===== config.mk =====
export PLATFORM = asap7
export DESIGN_NAME = btn_conditioner
export DESIGN_NICKNAME = d
export VERILOG_FILES = /design/src/rtl/btn_conditioner.sv
export SDC_FILE = /design/constraint.sdc
export NUM_CORES = 1
export LEC_CHECK = 0
export BUFFER_PORTS_ARGS = -buffer_cell BUFx3_ASAP7_75t_R
export CORE_ASPECT_RATIO = 0.5
export CORE_MARGIN = 2
export CORE_UTILIZATION = 35
export CORNER = BC
export DETAILED_ROUTE_END_ITERATION = 7
export SLEW_MARGIN = 20
export SYNTH_ARGS = -nofsm -noshare
export SYNTH_HDL_FRONTEND = slang
export SYNTH_SLANG_ARGS = --single-unit

===== constraint.sdc =====
# times in ps, capacitances in fF
create_clock -name clk -period 320 [get_ports clk]
set_clock_uncertainty 20 [all_clocks]
set_input_delay 32 -clock clk [delete_from_list [all_inputs] [get_ports clk]]
set_output_delay 32 -clock clk [all_outputs]
set_load 10 [all_outputs]

===== src/rtl/btn_conditioner.sv =====
// Push-button conditioner: 2-FF sync, per-button debounce, press/release pulses and
// rate-limited move strobes. Define BTN_AUTOREPEAT_EN to build the auto-repeat FSMs.
module btn_conditioner #(
    parameter int unsigned DEBOUNCE_CYCLES = 1_000_000,
    parameter int unsigned REPEAT_DELAY    = 50_000_000,
    parameter int unsigned REPEAT_PERIOD   = 1_000_000
) (
    input  logic       clk,
    input  logic       reset,
    input  logic [4:0] btn_raw,
    output logic [4:0] btn_level,
    output logic [4:0] btn_press,
    output logic [4:0] btn_release,
    output logic [3:0] move,
    output logic       press_c
);

    localparam int unsigned NBTN    = 5;
    localparam int unsigned NDIR    = 4;
    localparam int unsigned DB_W    = (DEBOUNCE_CYCLES > 1) ? $clog2(DEBOUNCE_CYCLES) : 1;
    localparam logic [DB_W-1:0] DB_LAST = DB_W'(DEBOUNCE_CYCLES - 1);

    // Zero-length debounce or repeat intervals are not meaningful configurations.
    if (DEBOUNCE_CYCLES < 1 || REPEAT_DELAY < 1 || REPEAT_PERIOD < 1) begin : g_bad_params
    end

    logic [NBTN-1:0]            r_sync1;
    logic [NBTN-1:0]            r_sync2;
    logic [NBTN-1:0][DB_W-1:0]  r_db_cnt;
    logic [NBTN-1:0][DB_W-1:0]  w_db_cnt_next;
    logic [NBTN-1:0]            r_level;
    logic [NBTN-1:0]            w_level_next;
    logic [NBTN-1:0]            r_press;
    logic [NBTN-1:0]            w_press_next;
    logic [NBTN-1:0]            r_release;
    logic [NBTN-1:0]            w_release_next;
    logic [NDIR-1:0]            r_move;
    logic [NDIR-1:0]            w_move_next;

    // Synchroniser, debounce counters and registered level/pulse outputs.
    always_ff @(posedge clk or posedge reset) begin
        if (reset) begin
            r_sync1   <= '0;
            r_sync2   <= '0;
            r_db_cnt  <= '0;
            r_level   <= '0;
            r_press   <= '0;
            r_release <= '0;
            r_move    <= '0;
        end else begin
            r_sync1   <= btn_raw;
            r_sync2   <= r_sync1;
            r_db_cnt  <= w_db_cnt_next;
            r_level   <= w_level_next;
            r_press   <= w_press_next;
            r_release <= w_release_next;
            r_move    <= w_move_next;
        end
    end

    // A level flips only after DEBOUNCE_CYCLES consecutive differing samples.
    always_comb begin
        w_db_cnt_next  = r_db_cnt;
        w_level_next   = r_level;
        w_press_next   = '0;
        w_release_next = '0;
        for (int i = 0; i < int'(NBTN); i++) begin
            if (r_sync2[i] == r_level[i]) begin
                w_db_cnt_next[i] = '0;
            end else if (r_db_cnt[i] == DB_LAST) begin
                w_db_cnt_next[i]  = '0;
                w_level_next[i]   = ~r_level[i];
                w_press_next[i]   = ~r_level[i];
                w_release_next[i] = r_level[i];
            end else begin
                w_db_cnt_next[i] = r_db_cnt[i] + DB_W'(1);
            end
        end
    end

`ifdef BTN_AUTOREPEAT_EN
    localparam int unsigned RPT_MAX = (REPEAT_DELAY > REPEAT_PERIOD) ? REPEAT_DELAY : REPEAT_PERIOD;
    localparam int unsigned RPT_W   = (RPT_MAX > 1) ? $clog2(RPT_MAX) : 1;
    localparam logic [RPT_W-1:0] DELAY_LAST  = RPT_W'(REPEAT_DELAY - 1);
    localparam logic [RPT_W-1:0] PERIOD_LAST = RPT_W'(REPEAT_PERIOD - 1);

    typedef enum logic [1:0] {
        ST_IDLE   = 2'd0,
        ST_DELAY  = 2'd1,
        ST_REPEAT = 2'd2
    } rpt_state_t;

    rpt_state_t                 r_state      [NDIR];
    rpt_state_t                 w_state_next [NDIR];
    logic [NDIR-1:0][RPT_W-1:0] r_rpt_cnt;
    logic [NDIR-1:0][RPT_W-1:0] w_rpt_cnt_next;

    always_ff @(posedge clk or posedge reset) begin
        if (reset) begin
            for (int i = 0; i < int'(NDIR); i++) begin
                r_state[i] <= ST_IDLE;
            end
            r_rpt_cnt <= '0;
        end else begin
            for (int i = 0; i < int'(NDIR); i++) begin
                r_state[i] <= w_state_next[i];
            end
            r_rpt_cnt <= w_rpt_cnt_next;
        end
    end

    // The upcoming level is used so a release suppresses a repeat due on the same edge.
    always_comb begin
        w_rpt_cnt_next = r_rpt_cnt;
        w_move_next    = '0;
        for (int i = 0; i < int'(NDIR); i++) begin
            w_state_next[i] = r_state[i];
            case (r_state[i])
                ST_IDLE: begin
                    w_rpt_cnt_next[i] = '0;
                    if (w_press_next[i]) begin
                        w_state_next[i] = ST_DELAY;
                        w_move_next[i]  = 1'b1;
                    end
                end
                ST_DELAY: begin
                    if (!w_level_next[i]) begin
                        w_state_next[i]   = ST_IDLE;
                        w_rpt_cnt_next[i] = '0;
                    end else if (r_rpt_cnt[i] == DELAY_LAST) begin
                        w_state_next[i]   = ST_REPEAT;
                        w_rpt_cnt_next[i] = '0;
                        w_move_next[i]    = 1'b1;
                    end else begin
                        w_rpt_cnt_next[i] = r_rpt_cnt[i] + RPT_W'(1);
                    end
                end
                ST_REPEAT: begin
                    if (!w_level_next[i]) begin
                        w_state_next[i]   = ST_IDLE;
                        w_rpt_cnt_next[i] = '0;
                    end else if (r_rpt_cnt[i] == PERIOD_LAST) begin
                        w_rpt_cnt_next[i] = '0;
                        w_move_next[i]    = 1'b1;
                    end else begin
                        w_rpt_cnt_next[i] = r_rpt_cnt[i] + RPT_W'(1);
                    end
                end
                default: begin
                    w_state_next[i]   = ST_IDLE;
                    w_rpt_cnt_next[i] = '0;
                end
            endcase
        end
    end
`else
    // Without auto-repeat each direction moves once per debounced press.
    always_comb begin
        w_move_next = w_press_next[NDIR-1:0];
    end
`endif

    assign btn_level   = r_level;
    assign btn_press   = r_press;
    assign btn_release = r_release;
    assign move        = r_move;
    assign press_c     = r_press[4];

endmodule


==> reports/results.txt, run 1 <==
Status - finished with violations
Failing checks - negative hold slack
Share of cells above drive strength 1 - 22.5%
Final HPWL DP - 924 um
Worst skew pair latency - 59 ps
Nets - 720
Minimum clock period - 266 ps
CTS tree - built
Sw Share - 27.6%
Hold Slack - -1.57 ps
Sequential area share after synthesis - 56.1%
Gr ovfl total - 0
Worst setup EP type - register
Row cnt - 40
Final setup fails - 0
Startpoint types - register
P_sw - 0.353 mW
Vias in the first global route - 5040
Post-Syn Instances - 529
First-pass GRT wire length - 2320 um
RSZ-0062 raised after global routing - false
Slew Limit Fails - 0
Placement-stage cell area - 93.7 um^2
FFs w/ async S/R, synth - 100%
Yosys reg bits - 125
Ports - 27
Lkg Pwr - 46.9 nW
Antenna diodes - 0
RePlAce Congestion - 0.536
Tightest Hold Check Type - in2async
Pin count of the biggest net entering global routing - 56
YS warnings - 1
H-tree levels - 4
Worst-Margin Slew - 144 ps
Reg power frac - 28.2%
Synth Area per Inst - 0.160 um^2
Setup CP Type - reg2reg
Num CTS Buffers - 17
Die area - 389 um^2
Final WL - 1350 um
Max-slew headroom - 55.1%
Mapped Area - 84.5 um^2
Length of routed M3 wiring - 675 um
WP data required - 341 ps
Fmax - 3750 MHz
Vias per Instance - 6.61
Reg clk slew, reported paths - 9 ps
Comb pwr share - 5.0%
Main synth FF type - DFFASRHQNx1
First-pass detailed-route iteration total - 4
Setup TNS - 0 ps
Area Overhead vs Synth - 21.6%
Final Instance Area - 103 um^2
Arrival @ worst endpoint - 288 ps
Clock network fraction of total power - 66.9%
Die width - 26.0 um
Buffers on Ports - 26
Max Cap Violations - 0
M4 Wirelength - 67 um
WL/cell - 1.68 um
FILL cells - 1107
Clk Tree Root Cell - BUFx8
DR iter-0 viols - 92
CTS max path bufs - 2
Power Density - 12500 nW/um^2
Gr usage total - 4.41%
IR drop worst, VDD - 4670 uV
Remaining DRCs - 0
Critical-path maximum fanout - 8
Clock sinks - 125
Post-route ant nets - 0
Die height - 15.0 um
Cell-internal power - 0.926 mW
M2 wire length - 582 um
Core area - 236 um^2
Distinct cells, synth - 26
Final Hold Fails - 1
Final worst-path cycle share - 83.3%
Routed vias - 5326
Initial Utilization - 35.8%
cell type report:
class                   count  area (um^2)  area share (%)
inverters                  40         1.78            1.73
repair buffers             56         4.55            4.43
tie cells                 125         5.47            5.32
multi-input cells         348         34.2            33.3
flip-flops and latches    125         47.4            46.1
clock buffers              20         5.95            5.79
well taps                  80         2.33            2.27
clock inverters            12         1.04            1.01
path summary, 6_finish.rpt:
kind | start | endpoint | slack, ps | depth (start not counted)
min reg2reg | r_sync1[4]$_DFF_PP0_ | r_sync2[4]$_DFF_PP0_ | 9 | 1
min in group clk | r_sync1[4]$_DFF_PP0_ | r_sync2[4]$_DFF_PP0_ | 9 | 1
max | r_db_cnt[60]$_DFF_PP0_ | r_db_cnt[77]$_DFF_PP0_ | 54 | 5
min | reset | r_db_cnt[9]$_DFF_PP0_ | -2 | 4
max in group asynchronous | reset | r_db_cnt[17]$_DFF_PP0_ | 213 | 5
max reg2reg | r_db_cnt[60]$_DFF_PP0_ | r_db_cnt[77]$_DFF_PP0_ | 54 | 5
metrics by stage:
stage / hold WS, ps / power (mW) / setup WS [ps] / std cells / utilization [%]
2_1_floorplan: 2.03 / 0.415 / 35.8 / 653 / -
3_3_place_gp: 11.1 / 0.423 / 61.6 / 746 / 39.7
3_5_place_dp: 11.3 / 0.423 / 59.3 / 746 / 39.7
4_1_cts: 0.00947 / 1.29 / 54.7 / 806 / 43.5
5_1_grt: 2.85 / 1.32 / 46.9 / 806 / 43.5
6_report: -1.57 / 1.28 / 53.6 / 806 / 43.5
Yosys cell counts (all sizes together) (6+ instances only):
cell	number	share of area (%)
OAI21	17	2.3
AND5	8	1.3
AND4	7	0.85
NOR2	15	1.6
NAND2	66	6.8
AND3	85	8.8
AND2	22	2.4
OR5	6	0.83
XOR2	22	4.2
BUF	15	1.3
OR3	40	4.1
OR4	32	3.9
INV	40	2.1
OR2	18	1.9
DFFASRHQN	125	56
registers in the layout, summed over array words and instances, names as in the netlist:
name	cells
btn_level	5
r_db_cnt	100
btn_release	5
r_sync2	5
r_sync1	5
btn_press	2
move	3
layout by cell type (no fill, tap or decap), drive strengths merged:
cell type and n:
INV 52, BUF 76, OR2 18, OR4 32
AND2 22, OR3 40, AO21 1, OA21 5
TIEHI 125, AND4 7, OAI21 17, OA211 2
OA31 1, NAND2 66, OR5 6, XOR2 22
AND5 8, NOR3 1, NOR2 15, AND3 85
DFFASRHQN 125
worst max-delay path, cell delays in order, from the launching register on:
cell and delay [ps]:
DFFASRHQNx1 53, OR5x1 50, OR4x2 46, OR4x1 36
XOR2x2 29, AND2x4 13
kinds of logic (layout without fill, tap and decap cells):
logic type                Yosys count  after routing  synth area share (%)
and+or+nand+nor                   300            300                  32.7
DFF                               125            125                  56.1
buffers and inverters              55            128                  3.38
AOI/OAI and AO/OA                  26             26                  3.59
xor gates and xnor gates           22             22                  4.18
other                               1            125                0.0518
metal layers:
| layer | vias to the layer above | part of all wire [%] | global-route usage (%) |
|---|---|---|---|
| M1 | 2060 | - | - |
| M2 | 3080 | 43 | 10.0 |
| M3 | 145 | 50 | 8.62 |
| M4 | 41 | 5.0 | 1.65 |
| M5 | 0 | 2.1 | 1.32 |
| M6 | 0 | 0 | 0 |
| M7 | - | 0 | 0 |
power by group through the flow:
stage               clock (mW)  combinational (mW)  sequential, mW
floorplan                    0              0.0485           0.367
global placement             0              0.0557           0.367
detailed placement           0              0.0559           0.367
CTS                      0.866              0.0634           0.361
global route             0.887              0.0681           0.361
finish                   0.855              0.0634           0.361
repair_timing:
action	CTS	global route
resized for setup	0	0
setup buffers	0	0
hold buffers	28	0
endpoints found under the hold margin	51	0
Note: power is estimated with default switching activity, not from simulation.
==> inputs of run 2 (changes only) <==
Settings changed: ABC_AREA set to 1.
Clock period 320 ps to 260 ps, I/O delays scaled along.
==> reports/results.txt, run 2 <==
Nets - 1021
Final setup fails - 0
Startpoint types - register
Num CTS Buffers - 17
H-tree levels - 4
Buffers on Ports - 26
Setup CP Type - reg2reg
Post-route ant nets - 0
CTS max path bufs - 2
Sw Share - 27.0%
Final worst-path cycle share - 81.8%
Arrival @ worst endpoint - 237 ps
WL/cell - 1.68 um
Row cnt - 46
Minimum clock period - 213 ps
FFs w/ async S/R, synth - 100%
Post-synthesis adder-cell area fraction - 0%
Cell-internal power - 1.18 mW
Area Overhead vs Synth - 17.0%
Total power - 1.61 mW
P_sw - 0.435 mW
FILL cells - 1568
Biggest register - r_db_cnt
IR drop worst, VDD - 6420 uV
Worst skew pair latency - 62 ps
Max-slew headroom - 75.1%
XOR/XNOR Fraction of Synth Area - 2.13%
Power Density - 12100 nW/um^2
Post-layout util - 42.2%
Core area - 315 um^2
First-pass detailed-route iteration total - 3
Final cell count without fillers - 1142
Fmax - 4700 MHz
Reg clk slew, reported paths - 10 ps
Post-synth top area cell - DFFASRHQNx1
Pin count of the biggest net entering global routing - 38
Sequential area share after synthesis - 41.7%
Simple-Gate Fraction of Synth Area - 41.5%
Status - finished clean
Clk Tree Root Cell - BUFx8
Top-count cell post-synth - NOR2x1
RSZ-0062 raised after global routing - false
Clock sinks - 125
Die height - 16.7 um
Tightest Hold Check Type - in2reg
YS warnings - 1
Main synth FF type - DFFASRHQNx1
Worst-Margin Slew - 79.7 ps
RePlAce Congestion - 0.540
Antenna diodes - 0
Vias per Instance - 6.15
Gr usage total - 4.88%
Yosys reg bits - 125
Compound-Gate Fraction of Synth Area - 8.28%
WP data required - 285 ps
Final WL - 1920 um
Mapped Area - 114 um^2
Share of cells above drive strength 1 - 18.0%
DR iter-0 viols - 150
Comb pwr share - 5.5%
Post-Syn Instances - 831
Max Cap Violations - 0
Final Hold Fails - 0
Placed Cells - 1079
Die width - 29.5 um
Max reg flops - 100
Clock network fraction of total power - 67.3%
Gr ovfl total - 0
Die area - 493 um^2
CTS tree - built
Distinct cells, synth - 26
Ports - 27
Initial Utilization - 36.0%
Routed vias - 7023
Slew Limit Fails - 0
Critical-path maximum fanout - 8
Post-CTS Setup Inserts - 0
First-pass GRT wire length - 3190 um
Most frequent cells in the layout - 147 x NOR2x1, 140 x NAND2x1, 125 x DFFASRHQNx1, 125 x TIEHIx1, 108 x INVx1
Reg power frac - 27.3%
Final HPWL DP - 1410 um
Remaining DRCs - 0
Vias in the first global route - 6789
Area share of the largest cell type after synthesis - 41.7%
Hold Slack - 4.64 ps
Synth Area per Inst - 0.137 um^2
Most common cell after layout, fill and taps aside - NOR2x1
Dominant cells by area after synthesis - DFFASRHQNx1 42%, NOR2x1 11%, NAND2x1 11%
Lkg Pwr - 61.5 nW
Most instantiated cells after synthesis - 147 x NOR2x1, 140 x NAND2x1, 125 x DFFASRHQNx1
Largest family of logic cells by synthesized area - simple AND/OR/NAND/NOR gates
Setup TNS - 0 ps
Worst setup EP type - register
[run 2: cell types whose count changed after synthesis, moves of 16 or more]
cell / delta
NOR2x1: +132
NAND2x1: +74
INVx1: +69
OR3x1: -40
NAND3x1: +33
AND3x1: -31
AOI21x1: +31
OR4x1: -31
NOR3x1: +24
AO21x1: +23
XOR2x2: -18
NOR2x2: +16
[run 2: worst max-delay path: stages (launching register included)]
cell and delay, ps:
DFFASRHQNx1 52, NOR2x2 18, NAND2x2 25, INVx4 10, NAND3x2 15, OAI21x1 33
AOI21x1 17
[run 2: cells by family (layout without fill, tap and decap cells)]
kind of cell	Yosys count	after routing
AOI/OAI and AO/OA	88	88
DFF	125	125
and+or+nand+nor	462	462
buffers and inverters	140	211
other	1	125
xor gates and xnor gates	15	15
[run 2: final cells by class]
class / count / area (um^2) / share of cell area (%)
sequential: 125 / 47.4 / 35.7
tap: 116 / 3.38 / 2.55
clock buffer: 23 / 6.43 / 4.84
clock inverter: 8 / 0.656 / 0.494
tie: 125 / 5.47 / 4.11
multi-input combinational: 565 / 59.0 / 44.4
timing repair buffer: 62 / 5.07 / 3.82
inverter: 118 / 5.47 / 4.11
[run 2: what timing repair did]
action	in CTS	in global routing
gates resized for setup	0	0
endpoints found under the hold margin	107	2
hold buffers	30	2
[run 2: per-stage QoR]
| step | cell area, um^2 | worst slack [ps] |
|---|---|---|
| after global routing | 133 | 37.8 |
| final | 133 | 47.4 |
| after floorplan | 119 | 64.5 |
| after detailed placement | 123 | 52.7 |
| after global placement | 123 | 54.0 |
| after CTS | 133 | 47.4 |
[run 2: path summary, 6_finish.rpt]
kind | to | cells after the start | start | slack [ps]
min in group asynchronous | r_db_cnt[27]$_DFF_PP0_ | 7 | reset | 14
worst max register to register | r_db_cnt[16]$_DFF_PP0_ | 6 | r_db_cnt[0]$_DFF_PP0_ | 47
worst min register to register | r_sync2[3]$_DFF_PP0_ | 1 | r_sync1[3]$_DFF_PP0_ | 9
max in group asynchronous | btn_press[4]$_DFF_PP0_ | 7 | reset | 167
worst max-delay path | r_db_cnt[16]$_DFF_PP0_ | 6 | r_db_cnt[0]$_DFF_PP0_ | 47
worst min-delay path | r_sync1[1]$_DFF_PP0_ | 6 | btn_raw[1] | 5
[run 2: routing by layer]
layer  wire [um]  track usage [%]  up-vias
M2           787             10.7     3972
M4            89             1.34       45
M5            44             1.33        0
M7             0                0        -
M6             0                0        0
M3          1000             10.3      190
M1             -                -     2816
[run 2: power by group through the flow]
| stage | Clock, mW | Combinational [mW] | Sequential (mW) |
|---|---|---|---|
| finish | 1.08 | 0.0878 | 0.439 |
| global route | 1.13 | 0.0938 | 0.440 |
| detailed placement | 0 | 0.0772 | 0.448 |
| floorplan | 0 | 0.0638 | 0.447 |
| global placement | 0 | 0.0767 | 0.448 |
| CTS | 1.10 | 0.0872 | 0.440 |
==> inputs of run 3 (changes only) <==
Settings changed: ABC_AREA 1 to 0.
Clock period 260 ps to 180 ps, I/O delays scaled along.
==> reports/results.txt, run 3 (synthesis gave the netlist of run 1 again) <==
Status - finished with violations
Failing checks - negative setup slack
Worst skew pair latency - 59 ps
Final setup fails - 93
M4 Wirelength - 85 um
Register area - 47.4 um^2
Power Density - 19100 nW/um^2
Final Hold Fails - 0
Max-slew headroom - 80.8%
DR iter-0 viols - 158
Num CTS Buffers - 17
Minimum clock period - 230 ps
Hold Path End - r_sync1[2]$_DFF_PP0_
Lkg Pwr - 77.1 nW
Buffers on Ports - 26
Worst setup EP type - register
Core area - 236 um^2
Most frequent cells in the layout - 184 x BUFx3, 125 x DFFASRHQNx1, 125 x TIEHIx1
Ports - 27
Cell-internal power - 1.68 mW
Row cnt - 40
Setup TNS - -2122 ps
Final worst slack - -49.7 ps
Startpoint types - register
Pre-CTS setup slack - -48.2 ps
Gr ovfl total - 0
Area Overhead vs Synth - 44.1%
Antenna diodes - 0
H-tree levels - 4
FF-to-FF setup slack - -50 ps
Area of the multi-input gates - 35.3 um^2
First-pass detailed-route iteration total - 4
Setup CP Type - reg2reg
Die area - 389 um^2
Clock sinks - 125
Worst-Margin Slew - 61.5 ps
RSZ-0062 raised after global routing - true
Placement-stage cell area - 106 um^2
Critical-path maximum fanout - 5
Pin count of the biggest net entering global routing - 32
Worst r2r dst - r_db_cnt[77]$_DFF_PP0_
Nets - 909
Sw Share - 27.6%
WL/cell - 1.59 um
Die width - 26.0 um
Most common cell after layout, fill and taps aside - BUFx3
Final Instance Area - 122 um^2
Hold path startpoint - btn_raw[2]
FILL cells - 1155
Reg2reg path depth - 5
Slew Limit Fails - 0
Clock network fraction of total power - 65.6%
Vias in the first global route - 5746
WP data required - 202 ps
Comb pwr share - 7.3%
Arrival @ worst endpoint - 252 ps
Remaining DRCs - 0
Final worst-path cycle share - 128%
CTS max path bufs - 2
Share of cells above drive strength 1 - 40.9%
Hold depth - 7
Tightest Hold Check Type - in2reg
Fmax - 4350 MHz
Clk Tree Root Cell - BUFx8
Final WL - 1580 um
Initial Utilization - 35.8%
Vias per Instance - 6.24
P_sw - 0.642 mW
Biggest register - r_db_cnt
CTS tree - built
Final HPWL DP - 1090 um
First-pass GRT wire length - 2630 um
IR drop worst, VDD - 10900 uV
Reg clk slew, reported paths - 9 ps
Reg2reg start - r_db_cnt[64]$_DFF_PP0_
Die height - 15.0 um
Max Cap Violations - 0
RePlAce Congestion - 0.551
Reg power frac - 27.2%
Routed vias - 6204
M2 wire length - 662 um
Max reg flops - 100
Length of routed M3 wiring - 810 um
Post-route ant nets - 0
Gr usage total - 5.01%
==> run 3: worst max-delay path by stage <==
stage,startpoint,endpoint,slack [ps],cells after the start
finish,r_db_cnt[64]$_DFF_PP0_,r_db_cnt[77]$_DFF_PP0_,-50,5
global route,r_db_cnt[60]$_DFF_PP0_,r_db_cnt[77]$_DFF_PP0_,-53,5
CTS,r_db_cnt[64]$_DFF_PP0_,r_db_cnt[77]$_DFF_PP0_,-49,5
detailed placement,r_db_cnt[63]$_DFF_PP0_,r_db_cnt[77]$_DFF_PP0_,-48,5
global placement,r_db_cnt[64]$_DFF_PP0_,r_db_cnt[77]$_DFF_PP0_,-48,5
floorplan,r_db_cnt[60]$_DFF_PP0_,r_db_cnt[74]$_DFF_PP0_,-70,6
==> run 3: what timing repair did <==
item | in CTS | in global routing
hold endpoints to repair | 130 | 0
setup buffers | 36 | 19
hold buffers | 35 | 0
endpoints found under the setup margin | 94 | 99
pin swaps | 72 | 39
gates resized for setup | 28 | 16
==> run 3: area by class of cell <==
| type | count | area share (%) |
|---|---|---|
| flip-flops and latches | 125 | 38.9 |
| inverters | 40 | 1.52 |
| repair buffers | 245 | 18.4 |
| tie cells | 125 | 4.49 |
| clock buffers | 20 | 4.89 |
| clock inverters | 12 | 0.838 |
| multi-input cells | 348 | 29.0 |
| well taps | 80 | 1.92 |
==> run 3: critical path: stages, from the launching register on <==
cell and delay (ps):
DFFASRHQNx1 41, OR5x1 38, OR4x2 39, OR4x1 35
XOR2x2 27, AND2x4 13
==> run 3: power groups by stage <==
stage                     registers, mW  logic, mW  clock network [mW]
after floorplan                   0.651     0.0880                   0
after global placement            0.642      0.139                   0
after detailed placement          0.643      0.140                   0
after CTS                         0.630      0.164                1.54
after global routing              0.630      0.178                1.58
final                             0.630      0.169                1.52
==> run 3: per-layer routing <==
layer  global-route usage [%]  vias to the layer above  share of wire (%)
M7                          0                        -                  0
M1                          -                     2438                  -
M5                       1.26                        0                1.6
M6                          0                        0                  0
M3                       10.2                      208                 51
M2                       11.5                     3518                 42
M4                       1.47                       40                5.4
==> run 3: metrics by stage <==
step           hold WS [ps]  std cells  total power [mW]  util [%]
3_3_place_gp          -1.76        877             0.781      44.9
6_report               8.54        995              2.32      51.5
5_1_grt                7.00        995              2.39      51.5
3_5_place_dp          -1.69        877             0.782      44.9
2_1_floorplan         -12.0        653             0.739         -
4_1_cts                5.17        980              2.33      50.8
